===== src/rtl/mul_arbiter.sv =====
// Two-port round-robin front end for a shared iterative multiplier.
// One operation in flight: IDLE accepts, RUN drives the multiplier, RESP holds the result.
module mul_arbiter #(
    parameter int TAG_W   = 4,
    parameter int TIMEOUT = 63
) (
    input  logic                  mul_clk,
    input  logic                  reset,
    input  logic [1:0]            req_valid,
    output logic [1:0]            req_ready,
    input  logic [1:0]            req_signed,
    input  logic [1:0][31:0]      req_x,
    input  logic [1:0][31:0]      req_y,
    input  logic [1:0][TAG_W-1:0] req_tag,
    output logic                  rsp_valid,
    input  logic                  rsp_ready,
    output logic                  rsp_port,
    output logic [TAG_W-1:0]      rsp_tag,
    output logic [63:0]           rsp_result,
    output logic                  rsp_err,
    output logic                  mul_run,
    output logic                  mul_signed,
    output logic [31:0]           mul_x,
    output logic [31:0]           mul_y,
    input  logic [63:0]           mul_result,
    input  logic                  mul_complete
);

    localparam int CNT_W = (TIMEOUT < 2) ? 1 : $clog2(TIMEOUT + 1);

    typedef enum logic [1:0] {
        S_IDLE = 2'd0,
        S_RUN  = 2'd1,
        S_RESP = 2'd2
    } state_t;

    state_t           state_q;
    logic             prio_q;
    logic [CNT_W-1:0] cnt_q;
    logic             op_port_q;
    logic [TAG_W-1:0] op_tag_q;

    logic             mul_run_q;
    logic             mul_signed_q;
    logic [31:0]      mul_x_q;
    logic [31:0]      mul_y_q;

    logic             rsp_valid_q;
    logic             rsp_port_q;
    logic [TAG_W-1:0] rsp_tag_q;
    logic [63:0]      rsp_result_q;
    logic             rsp_err_q;

    logic             grant_d;
    logic             timeout_d;

    // NOTE: every always_comb output gets a default before any branch so no latch is inferred.
    always_comb begin
        grant_d   = 1'b0;
        req_ready = 2'b00;
        if (req_valid == 2'b11) begin
            grant_d = prio_q;
        end else begin
            grant_d = req_valid[1];
        end
        if (state_q == S_IDLE && !reset && req_valid != 2'b00) begin
            req_ready = grant_d ? 2'b10 : 2'b01;
        end
    end

    assign timeout_d = (cnt_q == CNT_W'(TIMEOUT - 1));

    // NOTE: sequential state uses non-blocking assignments so all registers update from pre-edge values.
    always_ff @(posedge mul_clk) begin
        if (reset) begin
            state_q      <= S_IDLE;
            prio_q       <= 1'b0;
            cnt_q        <= '0;
            op_port_q    <= 1'b0;
            op_tag_q     <= '0;
            mul_run_q    <= 1'b0;
            mul_signed_q <= 1'b0;
            mul_x_q      <= '0;
            mul_y_q      <= '0;
            rsp_valid_q  <= 1'b0;
            rsp_port_q   <= 1'b0;
            rsp_tag_q    <= '0;
            rsp_result_q <= '0;
            rsp_err_q    <= 1'b0;
        end else begin
            case (state_q)
                S_IDLE: begin
                    if (req_valid != 2'b00) begin
                        op_port_q    <= grant_d;
                        op_tag_q     <= req_tag[grant_d];
                        mul_signed_q <= req_signed[grant_d];
                        mul_x_q      <= req_x[grant_d];
                        mul_y_q      <= req_y[grant_d];
                        mul_run_q    <= 1'b1;
                        prio_q       <= ~grant_d;
                        cnt_q        <= '0;
                        state_q      <= S_RUN;
                    end
                end
                S_RUN: begin
                    if (mul_complete || timeout_d) begin
                        // Completion wins over a coincident timeout.
                        rsp_result_q <= mul_complete ? mul_result : 64'd0;
                        rsp_err_q    <= ~mul_complete;
                        rsp_port_q   <= op_port_q;
                        rsp_tag_q    <= op_tag_q;
                        rsp_valid_q  <= 1'b1;
                        mul_run_q    <= 1'b0;
                        mul_signed_q <= 1'b0;
                        mul_x_q      <= '0;
                        mul_y_q      <= '0;
                        state_q      <= S_RESP;
                    end else begin
                        cnt_q <= cnt_q + 1'b1;
                    end
                end
                S_RESP: begin
                    if (rsp_ready) begin
                        rsp_valid_q <= 1'b0;
                        state_q     <= S_IDLE;
                    end
                end
                default: begin
                    state_q <= S_IDLE;
                end
            endcase
        end
    end

    assign mul_run    = mul_run_q;
    assign mul_signed = mul_signed_q;
    assign mul_x      = mul_x_q;
    assign mul_y      = mul_y_q;
    assign rsp_valid  = rsp_valid_q;
    assign rsp_port   = rsp_port_q;
    assign rsp_tag    = rsp_tag_q;
    assign rsp_result = rsp_result_q;
    assign rsp_err    = rsp_err_q;

    a_ready_onehot: assert property (@(posedge mul_clk) disable iff (reset)
        $onehot0(req_ready));
    a_run_in_run: assert property (@(posedge mul_clk) disable iff (reset)
        mul_run_q |-> state_q == S_RUN);
    a_rsp_in_resp: assert property (@(posedge mul_clk) disable iff (reset)
        rsp_valid_q |-> state_q == S_RESP);

endmodule

===== config.mk =====
export PLATFORM = ihp-sg13g2
export DESIGN_NAME = mul_arbiter
export DESIGN_NICKNAME = d
export VERILOG_FILES = /design/src/rtl/mul_arbiter.sv
export SDC_FILE = /design/constraint.sdc
export NUM_CORES = 1
export LEC_CHECK = 0
export BUFFER_PORTS_ARGS = -buffer_cell sg13g2_buf_2
export CORE_UTILIZATION = 45
export DETAILED_ROUTE_END_ITERATION = 7
export GPL_TIMING_DRIVEN = 0
export PLACE_DENSITY = 0.78
export SLEW_MARGIN = 20
export SYNTH_ARGS = -nofsm -noshare
export SYNTH_HDL_FRONTEND = slang
export SYNTH_SLANG_ARGS = --single-unit

===== constraint.sdc =====
create_clock -name mul_clk -period 1.1 [get_ports mul_clk]
set_input_delay 0.055 -clock mul_clk [delete_from_list [all_inputs] [get_ports mul_clk]]
set_output_delay 0.055 -clock mul_clk [all_outputs]
set_load 0.03 [all_outputs]

Word-level counts from Yosys, hierarchy flattened
Cells that the tools add are included.

Register bits: 151. Output and inout bits: 139. Word-level logic and storage cells: 72.

$lt $le $gt $ge: 1. Bitwise operators: 2. Reductions and logical operators: 14. Add/sub/neg operators: 1. Eq/ne operators: 8. Multiplexer cells: 32.

Operator list (number): 2-to-1 mux 32 bit (7); one-hot mux 32 bit (2 select lines) (2); 2-to-1 mux 64 bit (1); 2-to-1 mux 6 bit (2); one-hot mux 6 bit (2 select lines) (1); AND reduction 3 bit (4); 2-to-1 mux 2 bit (5); 2-to-1 mux 1 bit (8); 2-to-1 mux 4 bit (2); adder 6 x 1 -> 6 bit, second input constant (1); equality test 6 bit, second input constant (1); inequality test 2 bit, second input constant (3); one-hot mux 1 bit (2 select lines) (3); one-hot mux 2 bit (3 select lines) (1); nonzero test 2 bit (3); equality test 2 bit, second input constant (2); AND reduction 2 bit (2); equality test 2 x 1 -> 1 bit, second input constant (1); logical AND 1 bit (2); zero test 2 bit (1); less-than comparator 1 x 2 -> 1 bit, second input constant (1); inequality test 2 x 1 -> 1 bit, second input constant (1); inverter 1 bit (2); zero test 1 bit (1); logical OR 1 bit (1).

Logic depth before layout (Yosys ltp)
Gate-level depths: netlist of run 1.

Depth in word-level cells: 6. Mapped depth: 8. Mapped depth without buffers: 4.

Worst setup path before layout of run 1
No wires, ideal clock.

Path kind: register to register. Start point: reg cnt_q[3]. End point: reg mul_signed_q, in the netlist mul_signed. Arrival: 945 ps. Path buffers: 3. Path slack: 33 ps. Required time: 978 ps. Cell stages (with the launch flop): 8. Cell sequence: dfrbpq_1 > nand3_1 > o21ai_1 > a21o_1 > buf_8 > buf_16 > buf_16 > o21ai_1.

Cells in the longest elaborated chain, start to end: 4.

Ends and longest elaborated chain: start, declared (RTL line 39) `logic [CNT_W-1:0] cnt_q;`; start signal, assigned (RTL line 119) `cnt_q <= cnt_q + 1'b1;`; equality test 6 bit (RTL line 71) `assign timeout_d = (cnt_q == CNT_W'(TIMEOUT - 1));`; logical OR 1 bit (RTL line 106) `if (mul_complete || timeout_d) begin`; inequality test 2 bit (no source line); AND reduction 3 bit (no source line); end signal, assigned (RTL line 96) `mul_signed_q <= req_signed[grant_d];`; end, declared (RTL line 44) `logic mul_signed_q;`.

Every way passes these cells. A chain may end at the register's enable or synchronous reset.

Worst setup path after layout of run 1
Start point: in mul_complete. End point: reg mul_x_q[17], in the netlist mul_x[17].

Cells in the longest elaborated chain, start to end: 3.

Ends and longest elaborated chain: start, declared (RTL line 26) `input logic mul_complete`; logical OR 1 bit (RTL line 106); inequality test 2 bit (no source line); AND reduction 3 bit (no source line); end signal, assigned (RTL line 97) `mul_x_q <= req_x[grant_d];`; end, declared (RTL line 45) `logic [31:0] mul_x_q;`.

Every way passes these cells.

==> metrics.yaml, run 1 <==
h-tree-depth: 5
die_y_um: 211
grt_start_max_net_pins: 17
drv_fanout: 1
required_ns: 1.31
ff2ff_path_depth: 9
final.setup_skew_ns: 0.00549
syn_avg_cell_area_sq_um: 16.7
path_class: "input pin to register"
dpl-instance-area_sq_um: 18600
worst-endpoint-arrival_ns: 1.56
synth.area.top_cells: "dfrbpq_1, o21ai_1, a21o_1, and3_1, inv_1"
grt_usage_pct: 14.8
power_density_nw_per_um2: 701
finalHoldViolations: 0
peakVddDrop_mv: 10.2
cts_buffers: 49
dieWidth_um: 211
drv_slew: 0
postRouteAntennaNets: 0
antenna_found_initial: 0
holdCritPathClass: "input pin to register"
netlist_area_sq_um: 14000
portBuffers: 344
dr.pass1.iters: 5
core_area_sq_um: 30500
clk_pin_slew_ns: 0.03
finalWorstSetupSlack_ns: -0.251
design_area_sq_um: 24800
grt-ovfl-total: 0
ioPinCount: 347
n_antenna_cell: 0
post_drt_wl_per_cell_um: 32.3
hold_depth: 4
clkLatencyLatePin_ns: 0.37
tritoncts: "done"
gp_congestion: 0.617
cts_root_buffer: "buf_8"
drt-initial-drc-count: 910
synth_seq_cells: 151
fmax_ghz: 0.740
cp-start-kind: "input pin"
r2r_setup_slack_ns: -0.25
place_hpwl_mm: 31.2
rsz0062_at_grt: "true"
drc: 0
cts.sinks: 151
leakagePower_nw: 665
r2r_start: "prio_q$_SDFFE_PP0P_"
holdPathEnd: "mul_y[5]$_SDFFE_PP0P_"
end_kind: "register"
synth.largest_area_cell: "dfrbpq_1"
failed_checks: "max-fanout violations, negative setup slack"
clock_path_buffers: 3
ys_types: 29
worst-slew-pin-transition_ns: 0.244
grt_pass1_vias: 9477
final_cells: 1680
yosysWarnings: 1
dr_total_vias: 9750
taps: 0
maxCapViolations: 0
drive_gt1_share_pct: 29.9
viasPerCell: 5.80
reg2reg_to: "mul_x[17]$_SDFFE_PP0P_"
num_rows: 46
ys_seq_area_share_pct: 53.0
die_area_sq_um: 44600
drt_wl_total_mm: 54.2
period_minus_slack_ns: 1.35
hold_start: "req_y[37]"
setup_viol: 132
relSlewSlack_pct: 90.3
outcome: "finished with violations"
initial_core_util_pct: 45.7
synth_top_area_share_pct: 53.0
grt_pass1_wl_mm: 73.8
placedCellCount: 1392
syn2layout_area_growth_pct: 77.8
crit_path_max_fanout: 8
postSynthCellCount: 838
final_nets: 1881
fin_crit_sh_pct: 123
==> cells in the mapped netlist (all sizes together) <==
cell / count
dfrbpq: 151
inv: 137
o21ai: 137
a21oi: 77
a21o: 68
buf: 68
and2: 67
and3: 65
nor2b: 12
nand2: 11
mux2: 8
nor2: 8
a22oi: 5
nand3: 5
nand2b: 3
nor3: 3
or2: 3
and4: 2
nand4: 2
nor4: 2
a221oi: 1
nand3b: 1
or3: 1
tiehi: 1
==> final cells by class <==
class	instances	area, sq um
inverter	137	746
multi-input combinational	481	4960
fill	967	5730
clock buffer	49	1500
tie	151	1100
sequential	151	7410
timing repair buffer	638	7990
clock inverter	9	49.0
buffer	64	1060
==> worst max-delay path by stage <==
stage,startpoint,endpoint,slack (ns),cells past startpoint
floorplan,cnt_q[3]$_SDFFE_PP0P_,mul_signed$_SDFFE_PP0P_,0.03,7
CTS,state_q[1]$_SDFFE_PP0P_,req_ready[0],-0.20,7
global route,mul_complete,mul_x[17]$_SDFFE_PP0P_,-0.32,12
finish,mul_complete,mul_x[17]$_SDFFE_PP0P_,-0.25,12
global placement,state_q[1]$_SDFFE_PP0P_,req_ready[0],-0.20,7
detailed placement,cnt_q[3]$_SDFFE_PP0P_,mul_y[16]$_SDFFE_PP0P_,-0.84,9
==> stage by stage <==
| step | TNS [ns] | setup WS [ns] | hold slack (ns) | util (%) | total power [W] |
|---|---|---|---|---|---|
| floorplan | 0 | 0.0332 | 0.152 | - | 0.00919 |
| global placement | -15.59 | -0.201 | 0.222 | 59.5 | 0.00992 |
| detailed placement | -68.40 | -0.843 | 0.227 | 60.9 | 0.0100 |
| CTS | -13.51 | -0.198 | 0.000354 | 78.1 | 0.0169 |
| global route | -25.45 | -0.316 | -0.00542 | 81.3 | 0.0178 |
| finish | -15.28 | -0.251 | 0.00245 | 81.3 | 0.0174 |
==> state kept, by name, indices dropped and copies added (netlist names) <==
| signal | cells |
|---|---|
| rsp_result | 64 |
| mul_x | 32 |
| mul_y | 32 |
| cnt_q | 6 |
| op_tag_q | 4 |
| rsp_tag | 4 |
| state_q | 2 |
| mul_run | 1 |
| mul_signed | 1 |
| op_port_q | 1 |
| prio_q | 1 |
| rsp_err | 1 |
| rsp_port | 1 |
| rsp_valid | 1 |
==> layer usage <==
layer	up-vias	track usage (%)	wire length, um
Metal5	-	0	200
Metal3	682	21.1	21400
Metal1	4421	-	-
Metal2	4613	37.4	26800
Metal4	34	2.86	5770
==> layout by cell type (no fill, tap or decap), types with 5 or more instances in the layout <==
| master | netlist | routed |
|---|---|---|
| tiehi | 1 | 151 |
| buf_4 | 0 | 12 |
| nand2_1 | 11 | 10 |
| a22oi_1 | 5 | 5 |
| a21o_1 | 68 | 68 |
| buf_16 | 6 | 43 |
| dlygate4sd3_1 | 0 | 194 |
| buf_2 | 15 | 372 |
| nand3_1 | 5 | 5 |
| nor2b_1 | 12 | 11 |
| inv_1 | 137 | 146 |
| dfrbpq_2 | 0 | 8 |
| mux2_1 | 7 | 7 |
| nor2_1 | 8 | 7 |
| buf_1 | 39 | 72 |
| and2_1 | 67 | 65 |
| a21oi_1 | 76 | 75 |
| buf_8 | 8 | 58 |
| and3_1 | 65 | 65 |
| dfrbpq_1 | 151 | 143 |
| o21ai_1 | 137 | 137 |
==> timing repair <==
item	CTS	global route
hold buffers	192	2
setup buffers	18	24
cloned	0	0
hold endpoints to repair	137	2
resized for setup	94	82
pin swaps	7	55
setup endpoints to repair	144	147
==> cells by family after synthesis <==
family | synth area share [%]
AOI/OAI and AO/OA | 20.6
buffers and inverters | 11.6
DFF | 53.0
muxes | 1.05
other | 0.0520
and+or+nand+nor | 13.6
==> report_power, final <==
part / total (W) / switching, W / internal, W
Combinational: 0.00300 / 0.00146 / 0.00153
Clock: 0.00633 / 0.00200 / 0.00434
Sequential: 0.00806 / 0.000142 / 0.00792
Total: 0.0174 / 0.00360 / 0.0138
==> worst max-delay path, stage by stage <==
cell and delay [ns]:
buf_2 0.06, dlygate4sd3_1 0.41, inv_1 0.15, o21ai_1 0.11, buf_2 0.10, a21o_1 0.13, buf_8 0.09, buf_16 0.07
buf_16 0.08, buf_16 0.07, buf_16 0.07, o21ai_1 0.15
(Power assumes the default switching activity.)
==> run 2: changes to the inputs <==
--- a/config.mk
+++ b/config.mk
@@ -5,11 +5,13 @@
 export SDC_FILE = /design/constraint.sdc
 export NUM_CORES = 1
 export LEC_CHECK = 0
+export ABC_AREA = 1
 export BUFFER_PORTS_ARGS = -buffer_cell sg13g2_buf_2
 export CORE_UTILIZATION = 45
 export DETAILED_ROUTE_END_ITERATION = 7
 export GPL_TIMING_DRIVEN = 0
 export PLACE_DENSITY = 0.78
+export SETUP_SLACK_MARGIN = 0.5
 export SLEW_MARGIN = 20
 export SYNTH_ARGS = -nofsm -noshare
 export SYNTH_HDL_FRONTEND = slang
==> metrics.yaml, run 2 <==
failed_checks: "max-fanout violations, negative setup slack"  # unchanged
ys_top_cells_by_count: "dfrbpq_1, nand3_1, nand2_1, nor2_1, nand2b_1"  # was dfrbpq_1, inv_1, o21ai_1, a21oi_1, a21o_1
drt-metal2-wl_mm: 35.0  # was 26.8 mm
grt-ovfl-total: 0  # unchanged
setup_tns_ns: -32.65  # was -15.28 ns
grt_start_max_net_pins: 17  # unchanged
drt_wl_total_mm: 76.5  # was 54.2 mm
h-tree-depth: 5  # unchanged
grt_pass1_wl_mm: 82.6  # was 73.8 mm
drt-initial-drc-count: 1389  # was 910
yosys_most_used_dff: "dfrbpq_1"  # unchanged
fin_crit_sh_pct: 131  # was 123%
period_minus_slack_ns: 1.44  # was 1.35 ns
postSynthCellCount: 909  # was 838
ioPinCount: 347  # unchanged
maxCapViolations: 0  # unchanged
clk_pin_slew_ns: 0.03  # about the same
synth.area.top_cells: "dfrbpq_1, nand3_1, nand2b_1, nand2_1, a22oi_1"  # was dfrbpq_1, o21ai_1, a21o_1, and3_1, inv_1
finalWorstSetupSlack_ns: -0.342  # was -0.251 ns
yosys.cell_count.top_type: "dfrbpq_1"  # unchanged
drv_slew: 0  # unchanged
path_class: "register to register"  # was input pin to register
rsz0062_at_grt: "true"  # unchanged
crit_path_max_fanout: 8  # unchanged
finalHoldViolations: 0  # unchanged
post_drt_wl_per_cell_um: 42.0  # was 32.3 um
n_antenna_cell: 0  # unchanged
peakVddDrop_mv: 21.5  # was 10.2 mV
grt_usage_pct: 16.7  # was 14.8%
fillCellCount: 384  # was 967
end_kind: "register"  # unchanged
portBuffers: 345  # was 344
clock_path_buffers: 3  # unchanged
drv_fanout: 1  # unchanged
leakagePower_nw: 573  # was 665 nW
holdCritPathClass: "input pin to register"  # unchanged
relSlewSlack_pct: 88.5  # was 90.3%
cts_root_buffer: "buf_8"  # unchanged
synth_top_area_share_pct: 52.8  # was 53.0%
utilization_pct: 96.6  # was 81.3%
tritoncts: "done"  # unchanged
final.setup_skew_ns: 0.0178  # was 0.00549 ns
ys_types: 23  # was 29
core_area_sq_um: 30600  # was 30500 sq um
final_common_cell: "buf_2"  # unchanged
taps: 0  # unchanged
cts_buffers: 49  # unchanged
die_area_sq_um: 44700  # was 44600 sq um
worst-endpoint-arrival_ns: 1.67  # was 1.56 ns
synth.largest_area_cell: "dfrbpq_1"  # unchanged
setup_viol: 153  # was 132
synth_seq_cells: 151  # unchanged
power_density_nw_per_um2: 694  # was 701 nW/um^2
dr.pass1.iters: 5  # unchanged
cts.sinks: 151  # unchanged
wl_metal3_mm: 27.7  # was 21.4 mm
postRouteAntennaNets: 0  # unchanged
worst-slew-pin-transition_ns: 0.287  # was 0.244 ns
clkLatencyLatePin_ns: 0.38  # was 0.37 ns
drive_gt1_share_pct: 43.6  # was 29.9%
syn_avg_cell_area_sq_um: 15.4  # was 16.7 sq um
num_rows: 46  # unchanged
die_y_um: 212  # was 211 um
viasPerCell: 6.65  # was 5.80
antenna_found_initial: 0  # unchanged
dieWidth_um: 212  # was 211 um
grt_pass1_vias: 10100  # was 9477
dr_total_vias: 12100  # was 9750
cp-start-kind: "register"  # was input pin
final_cell_mix: "buf_2, buf_8, tiehi"  # was buf_2, dlygate4sd3_1, tiehi
final_nets: 2021  # was 1881
place_hpwl_mm: 32.0  # was 31.2 mm
wl_metal4_mm: 13.6  # was 5.77 mm
netlist_area_sq_um: 14000  # about the same
ys_seq_area_share_pct: 52.8  # was 53.0%
drc: 0  # unchanged
syn2layout_area_growth_pct: 111  # was 77.8%
fmax_ghz: 0.694  # was 0.740 GHz
required_ns: 1.33  # was 1.31 ns
largest_register_ffs: 64  # unchanged
yosysWarnings: 1  # unchanged
initial_core_util_pct: 45.8  # was 45.7%
outcome: "finished with violations"  # unchanged
gp_congestion: 0.599  # was 0.617
run 2: changes by cell type in the layout (fill, tap and decap cells not counted), moves of 66 or more:
cell,delta
buf_8,+164
dfrbpq_2,+133
nand2b_1,+79
o21ai_1,-106
a21o_1,-68
buf_2,-149
dfrbpq_1,-133
nand3_1,+107
buf_1,+66
run 2: worst paths after layout:
kind | startpoint | to | slack, ns | cells after the start
min reg2reg | op_tag_q[3]$_SDFFE_PP0P_ | rsp_tag[3]$_SDFFE_PP0P_ | 0.31 | 2
max | state_q[1]$_SDFFE_PP0P_ | rsp_result[29]$_SDFFE_PP0P_ | -0.34 | 11
min | req_y[18] | mul_y[18]$_SDFFE_PP0P_ | 0.03 | 5
max reg2reg | state_q[1]$_SDFFE_PP0P_ | rsp_result[29]$_SDFFE_PP0P_ | -0.34 | 11
run 2: metal layers:
layer	global-route usage [%]	part of all wire, %	vias to the layer above
Metal5	0.0546	0.25	-
Metal3	22.4	36	1394
Metal4	3.21	18	37
Metal2	43.8	46	5888
Metal1	-	-	4778
run 2: power by group:
group	internal (W)	switching, W
Sequential	0.00810	0.000286
Clock	0.00435	0.00241
Combinational	0.00301	0.00238
Total	0.0155	0.00507
run 2: cell families (layout without fill, tap and decap cells):
group	after synthesis	count (layout)	synth area share (%)
other	1	151	0.0518
AND/OR/NAND/NOR	445	445	26.5
buffers and inverters	153	914	9.51
AO/OA/AOI/OAI	159	159	11.2
flip-flops	151	151	52.8
run 2: repair_timing:
action                                  in CTS  in global routing
setup buffers                               87                 55
endpoints found under the setup margin     290                290
hold buffers                               145                  0
pin swaps                                   73                 61
resized for setup                          427                349
endpoints found under the hold margin      112                  0
run 2: worst max-delay path, cell delays in order (launching register included):
cell and delay (ns):
dfrbpq_2 0.21, buf_1 0.09, nor2_2 0.14, buf_8 0.12
inv_8 0.03, nor2_2 0.11, buf_8 0.12, buf_16 0.09
buf_16 0.08, buf_1 0.08, a22oi_1 0.11, nor2_1 0.13
run 2: final cells by class:
cell class	instances	area, sq um	area share [%]
Inverter	79	468	1.58
Sequential cell	151	7650	25.9
Clock inverter	9	49.0	0.166
Tie cell	151	1100	3.70
Timing Repair Buffer	703	11200	37.8
Multi-Input combinational cell	604	5670	19.2
Clock buffer	49	1500	5.08
Buffer	74	1960	6.62
run 2: through the flow:
stage | instances | power, W | hold WS (ns) | cell area, sq um | worst slack (ns)
after floorplan | 1059 | 0.00985 | 0.151 | 15600 | 0.158
after global placement | 1404 | 0.0107 | 0.238 | 18700 | -0.0507
after detailed placement | 1475 | 0.0109 | 0.248 | 19200 | -0.794
after CTS | 1765 | 0.0187 | 0.0000338 | 27000 | -0.209
after global routing | 1820 | 0.0209 | 0.0322 | 29600 | -0.386
final | 1820 | 0.0205 | 0.0284 | 29600 | -0.342
==> run 3: changes to the inputs <==
==> constraint.sdc (replaced) <==
create_clock -name mul_clk -period 1.3 [get_ports mul_clk]
set_input_delay 0.065 -clock mul_clk [delete_from_list [all_inputs] [get_ports mul_clk]]
set_output_delay 0.065 -clock mul_clk [all_outputs]
set_load 0.03 [all_outputs]
==> metrics.yaml, run 3 (synthesis gave the netlist of run 2 again) <==
wl_metal4_mm: 7.44  # was 13.6 mm
final_cells: 1754  # was 1820
die_y_um: 212  # unchanged
p_clk_share_pct: 34.3  # was 32.9%
finalWorstSetupSlack_ns: -0.0696  # was -0.342 ns
end_kind: "register"  # unchanged
drc: 0  # unchanged
drt-initial-drc-count: 852  # was 1389
portBuffers: 345  # unchanged
reg2reg_to: "rsp_result[30]$_SDFFE_PP0P_"  # was rsp_result[29]$_SDFFE_PP0P_
r2r_start: "state_q[1]$_SDFFE_PP0P_"  # unchanged
path_class: "register to register"  # unchanged
fillCellCount: 841  # was 384
postRouteAntennaNets: 0  # unchanged
comb_power_share_pct: 22.9  # was 26.3%
drv_fanout: 1  # unchanged
clock_path_buffers: 3  # unchanged
r2r_setup_slack_ns: -0.07  # was -0.34 ns
relSlewSlack_pct: 90.6  # was 88.5%
setup_tns_ns: -0.408  # was -32.65 ns
taps: 0  # unchanged
syn2layout_area_growth_pct: 93.2  # was 111%
period_minus_slack_ns: 1.37  # was 1.44 ns
viasPerCell: 5.96  # was 6.65
seqPwrFrac_pct: 42.9  # was 40.9%
core_area_sq_um: 30600  # unchanged
wl_metal3_mm: 22.4  # was 27.7 mm
seqCellArea_sq_um: 7440  # was 7650 sq um
initial_core_util_pct: 45.8  # unchanged
drt-metal2-wl_mm: 30.2  # was 35.0 mm
peakVddDrop_mv: 7.38  # was 21.5 mV
clkLatencyLatePin_ns: 0.38  # about the same
multiInputGateArea_sq_um: 5660  # was 5670 sq um
tritoncts: "done"  # unchanged
grt_pass1_wl_mm: 75.9  # was 82.6 mm
clk_pin_slew_ns: 0.03  # about the same
fin_crit_sh_pct: 105  # was 131%
drv_slew: 0  # unchanged
power_density_nw_per_um2: 598  # was 694 nW/um^2
final_common_cell: "buf_2"  # unchanged
drt_wl_total_mm: 60.2  # was 76.5 mm
gp_congestion: 0.600  # was 0.599
final_nets: 1954  # was 2021
holdPathEnd: "mul_y[14]$_SDFFE_PP0P_"  # was mul_y[18]$_SDFFE_PP0P_
intPower_w: 0.0125  # was 0.0155 W
final_cell_mix: "buf_2, tiehi, dlygate4sd3_1"  # was buf_2, buf_8, tiehi
fmax_ghz: 0.730  # was 0.694 GHz
dr_total_vias: 10500  # was 12100
placedCellCount: 1475  # unchanged
cp-start-kind: "register"  # unchanged
swShare_pct: 23.1  # was 24.7%
maxCapViolations: 0  # unchanged
hold_start: "req_y[46]"  # was req_y[18]
grt-ovfl-total: 0  # unchanged
grt_usage_pct: 15.2  # was 16.7%
cts_root_buffer: "buf_8"  # unchanged
antenna_found_initial: 0  # unchanged
cts_buffers: 49  # unchanged
crit_path_max_fanout: 8  # unchanged
leakagePower_nw: 588  # was 573 nW
largest_register_ffs: 64  # unchanged
post_drt_wl_per_cell_um: 34.3  # was 42.0 um
cts.sinks: 151  # unchanged
finalHoldViolations: 0  # unchanged
worst-endpoint-arrival_ns: 1.59  # was 1.67 ns
required_ns: 1.52  # was 1.33 ns
outcome: "finished with violations"  # unchanged
place_hpwl_mm: 31.5  # was 32.0 mm
setup_viol: 14  # was 153
rsz0062_at_grt: "true"  # unchanged
grt_pass1_vias: 9731  # was 10100
grt_start_max_net_pins: 17  # unchanged
ff2ff_path_depth: 11  # unchanged
hold_depth: 5  # unchanged
dieWidth_um: 212  # unchanged
worst-slew-pin-transition_ns: 0.237  # was 0.287 ns
num_rows: 46  # unchanged
drive_gt1_share_pct: 38.7  # was 43.6%
ioPinCount: 347  # unchanged
n_antenna_cell: 0  # unchanged
failed_checks: "max-fanout violations, negative setup slack"  # unchanged
h-tree-depth: 5  # unchanged
p_switching_w: 0.00373  # was 0.00507 W
design_area_sq_um: 27100  # was 29600 sq um
dr.pass1.iters: 5  # unchanged
holdCritPathClass: "input pin to register"  # unchanged
die_area_sq_um: 44700  # unchanged
final.setup_skew_ns: 0.0178  # about the same
dpl-instance-area_sq_um: 19200  # unchanged
whs_ns: 0.0172  # was 0.0284 ns
-- run 3: cell count changes in the layout (fill, tap and decap cells not counted), sizes merged --
cell	delta
dlygate4sd3	-15
buf	-51
-- run 3: worst max path at each step --
stage	from	cells after the start	slack (ns)	to
floorplan	state_q[1]$_SDFFE_PP0P_	7	0.36	op_tag_q[1]$_SDFFE_PP0P_
global placement	prio_q$_SDFFE_PP0P_	7	0.15	mul_x[24]$_SDFFE_PP0P_
detailed placement	cnt_q[0]$_SDFFE_PP0P_	10	-0.54	mul_x[30]$_SDFFE_PP0P_
CTS	state_q[1]$_SDFFE_PP0P_	7	0.06	req_ready[0]
global route	state_q[1]$_SDFFE_PP0P_	11	-0.13	rsp_result[30]$_SDFFE_PP0P_
finish	state_q[1]$_SDFFE_PP0P_	11	-0.07	rsp_result[30]$_SDFFE_PP0P_
-- run 3: cell type report --
type	count	share of cell area, %
timing repair buffer	636	33.7
sequential	151	27.5
buffer	74	6.39
clock inverter	9	0.181
inverter	79	1.70
clock buffer	50	5.58
multi-input combinational	604	20.9
tie	151	4.05
-- run 3: through the flow --
stage                     worst slack (ns)  util, %  total power (W)
final                              -0.0696     88.4           0.0162
after global routing                -0.126     88.4           0.0166
after CTS                           0.0590     81.0           0.0152
after detailed placement            -0.539     62.8          0.00922
after global placement               0.150     61.1          0.00908
after floorplan                      0.358        -          0.00834
-- run 3: critical path, stage by stage (launching register included) --
cell      delay [ns]
dfrbpq_2        0.20
buf_8           0.08
nor2_2          0.11
buf_2           0.12
inv_4           0.03
nor2_2          0.09
buf_8           0.11
buf_16          0.08
buf_16          0.07
buf_16          0.07
a22oi_1         0.11
nor2_1          0.15
-- run 3: power groups by stage --
stage	logic (W)	clock network (W)	registers [W]
floorplan	0.00110	0	0.00724
global placement	0.00216	0	0.00692
detailed placement	0.00228	0	0.00694
CTS	0.00296	0.00534	0.00689
global route	0.00389	0.00573	0.00696
finish	0.00370	0.00555	0.00694
-- run 3: timing repair --
action | CTS | global route
gates resized for setup | 209 | 218
setup buffers | 56 | 34
endpoints found under the hold margin | 99 | 0
setup endpoints to repair | 153 | 184
gates cloned | 0 | 0
hold buffers | 130 | 0
pin swaps | 54 | 84
-- run 3: per-layer routing --
layer / vias to the layer above / GRT usage [%] / part of all wire (%)
Metal2: 4950 / 40.1 / 50
Metal4: 22 / 2.44 / 12
Metal5: - / 0 / 0.34
Metal3: 835 / 20.6 / 37
Metal1: 4648 / - / -
